**config.mk**
```make
export PLATFORM = asap7
export DESIGN_NAME = conv_window_buffer_flat
export DESIGN_NICKNAME = d
export VERILOG_FILES = /design/src/rtl/conv_window_buffer_if.sv /design/src/rtl/conv_window_buffer.sv /design/src/flat_wrapper.sv
export SDC_FILE = /design/constraint.sdc
export NUM_CORES = 2
export LEC_CHECK = 0
export ABC_AREA = 1
export BUFFER_PORTS_ARGS = -buffer_cell BUFx2_ASAP7_75t_R
export CAP_MARGIN = 10
export CELL_PAD_IN_SITES_DETAIL_PLACEMENT = 0
export CELL_PAD_IN_SITES_GLOBAL_PLACEMENT = 1
export CORE_MARGIN = 1
export CORE_UTILIZATION = 35
export CORNER = BC
export DETAILED_ROUTE_END_ITERATION = 6
export PLACE_DENSITY = 0.7
export SYNTH_ARGS = -nofsm -noshare
export SYNTH_HDL_FRONTEND = slang
export SYNTH_SLANG_ARGS = --single-unit
```
**constraint.sdc**
```tcl
# times in ps, capacitances in fF
create_clock -name clk -period 640 [get_ports clk]
set_input_delay 32 -clock clk [delete_from_list [all_inputs] [get_ports clk]]
set_output_delay 32 -clock clk [all_outputs]
set_load 0.5 [all_outputs]
```
**src/rtl/conv_window_buffer_if.sv**
```systemverilog
// Pixel-in / window-out stream bundle for the convolver front end.
// Slave is the window buffer; master is the pixel source plus the window consumer.
interface conv_window_buffer_if #(
  parameter int KERNEL_SIZE = 5,
  parameter int DATA_WIDTH  = 16
);
  logic [DATA_WIDTH-1:0]                         pixel_in;
  logic                                          in_valid;
  logic                                          in_ready;
  logic [KERNEL_SIZE*KERNEL_SIZE*DATA_WIDTH-1:0] window_out;
  logic                                          window_valid;
  logic                                          out_ready;
  logic                                          last_window;

  modport master (
    output pixel_in, in_valid, out_ready,
    input  in_ready, window_out, window_valid, last_window
  );

  modport slave (
    input  pixel_in, in_valid, out_ready,
    output in_ready, window_out, window_valid, last_window
  );
endinterface

```
**src/rtl/conv_window_buffer.sv**
```systemverilog
// Raster-order pixel stream to KxK sliding windows; window is registered 1 cycle after its newest pixel.
// A held window stalls the input (in_ready low) until downstream takes it.
module conv_window_buffer #(
  parameter int KERNEL_SIZE  = 5,
  parameter int DATA_WIDTH   = 16,
  parameter int IMAGE_WIDTH  = 28,
  parameter int IMAGE_HEIGHT = 28
) (
  input logic              clk,
  input logic              reset,
  conv_window_buffer_if.slave bus
);
  localparam int K  = KERNEL_SIZE;
  localparam int NE = K * K;
  localparam int CW = (IMAGE_WIDTH  > 1) ? $clog2(IMAGE_WIDTH)  : 1;
  localparam int RW = (IMAGE_HEIGHT > 1) ? $clog2(IMAGE_HEIGHT) : 1;

  logic [CW-1:0]                 r_col;
  logic [RW-1:0]                 r_row;
  logic [NE-1:0][DATA_WIDTH-1:0] r_win;
  logic                          r_window_valid;
  logic                          r_last_window;
  logic [DATA_WIDTH-1:0]         r_lb [K-1][IMAGE_WIDTH];

  logic                         w_in_ready;
  logic                         w_accept;
  logic                         w_col_last;
  logic                         w_row_last;
  logic                         w_emit;
  logic [K-1:0][DATA_WIDTH-1:0] w_col_new;

  assign w_in_ready = !r_window_valid || bus.out_ready;
  assign w_accept   = bus.in_valid && w_in_ready;
  assign w_col_last = (r_col == CW'(IMAGE_WIDTH - 1));
  assign w_row_last = (r_row == RW'(IMAGE_HEIGHT - 1));
  // Column gating alone keeps stale columns from a previous row out of any emitted window.
  assign w_emit     = (r_row >= RW'(K - 1)) && (r_col >= CW'(K - 1));

  // Column entering the window: K-1 older rows from the line buffers, newest pixel at the bottom.
  always_comb begin
    w_col_new = '0;
    for (int r = 0; r < K - 1; r++) begin
      w_col_new[r] = r_lb[r][r_col];
    end
    w_col_new[K-1] = bus.pixel_in;
  end

  always_ff @(posedge clk) begin
    if (!reset && w_accept) begin
      for (int r = 0; r < K - 2; r++) begin
        r_lb[r][r_col] <= r_lb[r+1][r_col];
      end
      r_lb[K-2][r_col] <= bus.pixel_in;
    end
  end

  always_ff @(posedge clk) begin
    if (reset) begin
      r_col          <= '0;
      r_row          <= '0;
      r_win          <= '0;
      r_window_valid <= 1'b0;
      r_last_window  <= 1'b0;
    end else if (w_accept) begin
      if (w_col_last) begin
        r_col <= '0;
        r_row <= w_row_last ? '0 : r_row + 1'b1;
      end else begin
        r_col <= r_col + 1'b1;
      end
      for (int r = 0; r < K; r++) begin
        for (int c = 0; c < K - 1; c++) begin
          r_win[r*K+c] <= r_win[r*K+c+1];
        end
        r_win[r*K+K-1] <= w_col_new[r];
      end
      r_window_valid <= w_emit;
      r_last_window  <= w_emit && w_row_last && w_col_last;
    end else if (bus.out_ready) begin
      r_window_valid <= 1'b0;
      r_last_window  <= 1'b0;
    end
  end

  assign bus.in_ready     = w_in_ready;
  assign bus.window_out   = r_win;
  assign bus.window_valid = r_window_valid;
  assign bus.last_window  = r_last_window;
endmodule
```
**src/flat_wrapper.sv**
```systemverilog
// flat-port wrapper written by rule: the top's interface ports become plain ports
module conv_window_buffer_flat 
#(
  parameter int KERNEL_SIZE  = 5,
  parameter int DATA_WIDTH   = 16,
  parameter int IMAGE_WIDTH  = 28,
  parameter int IMAGE_HEIGHT = 28
)
  (clk, reset, bus_pixel_in, bus_in_valid, bus_out_ready, bus_in_ready, bus_window_out, bus_window_valid, bus_last_window);
  conv_window_buffer_if #(.KERNEL_SIZE(KERNEL_SIZE), .DATA_WIDTH(DATA_WIDTH)) bus_i ();
  input logic clk;
  input logic reset;
  input wire logic [$bits(bus_i.pixel_in)-1:0] bus_pixel_in;
  input wire logic [$bits(bus_i.in_valid)-1:0] bus_in_valid;
  input wire logic [$bits(bus_i.out_ready)-1:0] bus_out_ready;
  output wire logic [$bits(bus_i.in_ready)-1:0] bus_in_ready;
  output wire logic [$bits(bus_i.window_out)-1:0] bus_window_out;
  output wire logic [$bits(bus_i.window_valid)-1:0] bus_window_valid;
  output wire logic [$bits(bus_i.last_window)-1:0] bus_last_window;
  assign bus_i.pixel_in = bus_pixel_in;
  assign bus_i.in_valid = bus_in_valid;
  assign bus_i.out_ready = bus_out_ready;
  assign bus_in_ready = bus_i.in_ready;
  assign bus_window_out = bus_i.window_out;
  assign bus_window_valid = bus_i.window_valid;
  assign bus_last_window = bus_i.last_window;
  conv_window_buffer #(.KERNEL_SIZE(KERNEL_SIZE), .DATA_WIDTH(DATA_WIDTH), .IMAGE_WIDTH(IMAGE_WIDTH), .IMAGE_HEIGHT(IMAGE_HEIGHT)) u_core (.clk(clk), .reset(reset), .bus(bus_i));
endmodule
```
# Word level (Yosys, flattened, before mapping)
# Memories as Yosys holds them, arrays and structs flattened.
# Cells that the tools add are included.
# Widths: inputs -> output; s select.
dict set report classes {
  n_addsub 2
  magnitude_cmp 4
  eq_ne 2
  n_mux 21
  n_bitwise 1
  n_reduce_logical 11
}
# op n
set ops {}
lappend ops {{$mux 448} 1}
lappend ops {{$bmux 16 s5} 4}
lappend ops {{$mux 16} 9}
lappend ops {{$demux 16 s5} 1}
lappend ops {{$add 5x1->5 const B} 2}
lappend ops {{$eq 5x5->1 const B} 2}
lappend ops {{$ge 5x3->1 const B} 2}
lappend ops {{$mux 5} 2}
lappend ops {{$ge 6x6->1 const B} 1}
lappend ops {{$logic_and 1x1->1} 6}
lappend ops {{$lt 6x1->1 const B} 1}
lappend ops {{$not 5->6} 1}
lappend ops {{$mux 1} 4}
lappend ops {{$logic_not 1->1} 2}
lappend ops {{$reduce_and 2->1} 1}
lappend ops {{$reduce_bool 2->1} 1}
lappend ops {{$logic_or 1x1->1} 1}
dict set report totals {
  regBits 412
  ram_bits 1792
  in_bits 20
  out_inout_bits 403
  word_cells 71
  memories 1
}
# memory words width rd rd_clocked_by_memory_dff wr line
set memory_table {}
lappend memory_table {u_core.r_lb 4 448 4 0 4 conv_window_buffer.sv:23} ;# logic [DATA_WIDTH-1:0] r_lb [K-1][IMAGE_WIDTH];

# Longest topological paths before layout
dict set report logic_depth {
  ltp_word 6
  mapped_depth 14
  depth_no_buf 9
}

# Least setup slack after synthesis
# No wires, ideal clock.
dict set report synth_timing {
  path_kind {register to register}
  from {reg u_core.r_col[0]}
  to {reg u_core.r_win (netlist bit u_core.bus.window_out[148])}
  arrival_time_ps 227.2
  required_ps 625.2
  path_slack_ps 398.0
  path_stages_with_launch 15
  cell_sequence {DFFHQNx1 -> BUFx6f -> INVx4 -> BUFx12f -> BUFx12f -> BUFx3 -> NOR2x1 -> OAI21x1 -> NAND2x1 -> OAI21x1 -> OAI21x1 -> AOI21x1 -> BUFx3 -> BUFx6f -> AOI21x1}
}
dict set report synth_via {
  elab_chain_cells 4
}
# item line
set synth_rtl {}
lappend synth_rtl {{start, declared} conv_window_buffer.sv:18} ;# logic [CW-1:0] r_col;
lappend synth_rtl {{start signal, assigned} conv_window_buffer.sv:69} ;# r_col <= r_col + 1'b1;
lappend synth_rtl {{$not 5->6 (implied by the code)} conv_window_buffer.sv:43} ;# w_col_new[r] = r_lb[r][r_col];
lappend synth_rtl {{$bmux 16 s5} conv_window_buffer.sv:43}
lappend synth_rtl {{$mux 16 (implied by the code) (2 in a row)} conv_window_buffer.sv:43}
lappend synth_rtl {{end signal, assigned by index} conv_window_buffer.sv:73} ;# r_win[r*K+c] <= r_win[r*K+c+1];
lappend synth_rtl {{end signal, assigned by index} conv_window_buffer.sv:75} ;# r_win[r*K+K-1] <= w_col_new[r];
lappend synth_rtl {{end, declared} conv_window_buffer.sv:20} ;# logic [NE-1:0][DATA_WIDTH-1:0] r_win;
# Every way passes these cells. The select of a mux whose other input is x is not followed.
# A chain may end at the register's enable or synchronous reset.

==> impl_metrics.toml <==
[layout]
finish.utilization = 0.370
syn_to_final_growth_pct = 5.14
final_cell_mix = "2,199 x DFFHQNx1, 1,652 x AOI21x1, 1,581 x NOR2x1, 1,267 x AND2x2, 847 x OAI21x1"
design.final.nets = 11095
final_cell_count_no_fill = 11897
insertedDiodeCount = 0
mostFrequentLayoutCell = "DFFHQNx1"
n_fill_cell = 19168
final_area_mm2 = 0.00158
layout-drive-gt1-share = 0.277

[timing]
report.final.setup_viol = 0
maxSlewViolCount = 75
worst_slew_margin = -0.447
worst_slew_pin_slew_ps = 463
rsz0062_at_grt = "no"
max_freq_mhz = 1740
final_critical_path_share_of_the_clock_period = 0.899
report.final.hold_viol_count = 0
worst_clock_skew_ps = 14.9
min_period_ps = 576
finalSetupTns_ps = 0

[drt]
post-route-drc-count = 0
initial_detailed_routing_violation_count = 1690
detailroute.via_count = 103721
postRouteAntennaNets = 0
drt-pass1-iter-count = 5
detail_route.wl_per_cell_um = 3.77
detail_route.wirelength_um = 44800
drt-vias-per-instance = 8.72

[grt]
grt_first_pass_wirelength_um = 62100
globalRoute.totalOverflow = 0
grt_use_total = 0.114
grt_pass1_vias = 89412
grt_start_max_net_pins = 139

[floorplanning]
area_enclosed_by_the_die_boundary_mm2 = 0.00457
core_box_area_mm2 = 0.00428
top_level_ports = 423
std_cell_rows = 242
initial_utilization = 0.352
die_h_um = 67.6
die_width_um = 67.6

[synthesis]
netlist_instances = 11152
synth.ff_latch_count = 2204
dominant_combinational_cell_family_by_area_after_synthesis = "compound AO/OA/AOI/OAI gates"
syn-cell-area_mm2 = 0.00150
syn-num-nets = 11172
fraction_of_the_mapped_netlist_area_in_simple_logic_gates = 0.199
post_synth.cell_area_avg_um2 = 0.135
synth_adder_area_share = 0
synth-xor-area-share = 0.000213
yosys_warnings = 1
synthFlopType = "DFFHQNx1"
synth_cell_type_count = 40
synth_compound_gate_area_share = 0.299
ys_async_sr_fraction = 0
seq_area_frac_synth = 0.427

[setup_path]
critPathLaunchType = "register"
critical_path_required_ps = 737
worst-path-max-fanout = 34
worst-endpoint-arrival_ps = 672
critPathKind = "register to register"
endpoint_kind = "register"

[clock_tree]
clock_buffers_created_by_tritoncts = 118
cts_root_buffer = "BUFx16f"
cts-htree-levels = 3
cts_post_setup_buffers_inserted = 0
worstSkewPairLatency_ps = 111
cts_num_sinks = 2204
path_clk_slew_ps = 16
clock_tree_from_tritoncts = "done"
max-clock-path-buffers = 4

[placed_design]
hpwl_um = 26900
detailed_place.area_mm2 = 0.00150
post-place-cells = 11562
place_congestion = 0.575
port_buffers = 422

[power]
peakVddDrop_mv = 4.41
leakage_nw = 1060
power_per_cell_area_mw_per_mm2 = 8570

[status]
failed_checks = "max-slew violations"
run_status = "finished, violations left"

[run]
max_cap_violations = 0

[worst_hold_path]
min-delay-path-class = "primary input to register"
-- through the flow --
stage | hold WS (ps) | power (W) | setup WS, ps
floorplan | 42.8 | 0.00834 | 398
global placement | 44.1 | 0.00870 | 128
detailed placement | 44.3 | 0.00872 | 130
CTS | 0.0363 | 0.0136 | 127
global route | 11.4 | 0.0138 | 61.4
finish | 17.1 | 0.0136 | 64.4
-- layout make-up --
class,count,area [um^2],share of cell area
Clock inverter,26,2.77,0.00175
Timing Repair Buffer,836,73.5,0.0464
Tap cell,728,21.2,0.0134
Sequential cell,2204,643,0.406
Clock buffer,188,64.5,0.0407
Inverter,586,26.8,0.0169
Multi-Input combinational cell,7329,751,0.474
-- Yosys cell counts, drive strengths merged, types with 14 or more instances --
| cell type | n | share of area |
|---|---|---|
| OAI21 | 847 | 0.066 |
| NAND2 | 282 | 0.017 |
| OAI22 | 276 | 0.027 |
| OA21 | 675 | 0.046 |
| AND2 | 1288 | 0.075 |
| AOI21 | 1652 | 0.13 |
| DFFHQN | 2204 | 0.43 |
| INV | 586 | 0.017 |
| NOR2 | 1586 | 0.092 |
| OR2 | 14 | 0.00081 |
| BUF | 1033 | 0.058 |
| AO21 | 528 | 0.031 |
| AND3 | 62 | 0.0038 |
| NOR3 | 89 | 0.0095 |
-- flip-flops by register name, indices dropped and copies added (netlist names) --
signal / flops
u_core.r_lb: 1792
u_core.bus.window_out: 400
u_core.r_col: 5
u_core.r_row: 5
u_core.bus.last_window: 1
u_core.bus.window_valid: 1
-- critical path: stages, from the launching register on --
cell,delay [ps]
DFFHQNx3,84
INVx2,71
AND3x1,77
AND2x4,39
BUFx6f,28
BUFx16f,15
BUFx16f,32
AOI21x1,20
-- timing repair --
action	CTS	global route
hold buffers	116	0
resized for setup	0	0
hold endpoints to repair	547	0
-- cells by family (layout without fill, tap and decap cells) --
logic type,count (synthesis),after routing
AOI/OAI and AO/OA,3995,3995
xor gates and xnor gates,2,2
buffers and inverters,1619,1636
DFF,2204,2204
and+or+nand+nor,3332,3332
-- report_power, final --
part           total [W]  internal, W  switching (W)
Combinational    0.00264      0.00100        0.00164
Sequential       0.00595      0.00572       0.000223
Clock            0.00498      0.00302        0.00196
-- layer usage --
metal / GRT usage / wire length [um] / up-vias
M1: - / - / 36237
M2: 0.275 / 17600 / 60169
M3: 0.236 / 21800 / 6662
M4: 0.0244 / 4430 / 653
M5: 0.0168 / 998 / 0
M6: 0 / 0 / 0
M7: 0 / 0 / -
-- final timing paths --
check | startpoint | endpoint | slack (ps) | cells past startpoint
worst max-delay path | u_core.r_col[3]$_SDFFE_PP0P_ | u_core.r_lb[1][313]$_DFFE_PP_ | 64 | 7
worst min-delay path | bus_pixel_in[13] | u_core.r_lb[3][205]$_DFFE_PP_ | 17 | 6
worst max register to register | u_core.r_col[3]$_SDFFE_PP0P_ | u_core.r_lb[1][313]$_DFFE_PP_ | 64 | 7
worst min register to register | u_core.r_row[3]$_SDFFE_PP0P_ | u_core.r_row[3]$_SDFFE_PP0P_ | 45 | 2
Power figures use the tool's default switching activity.
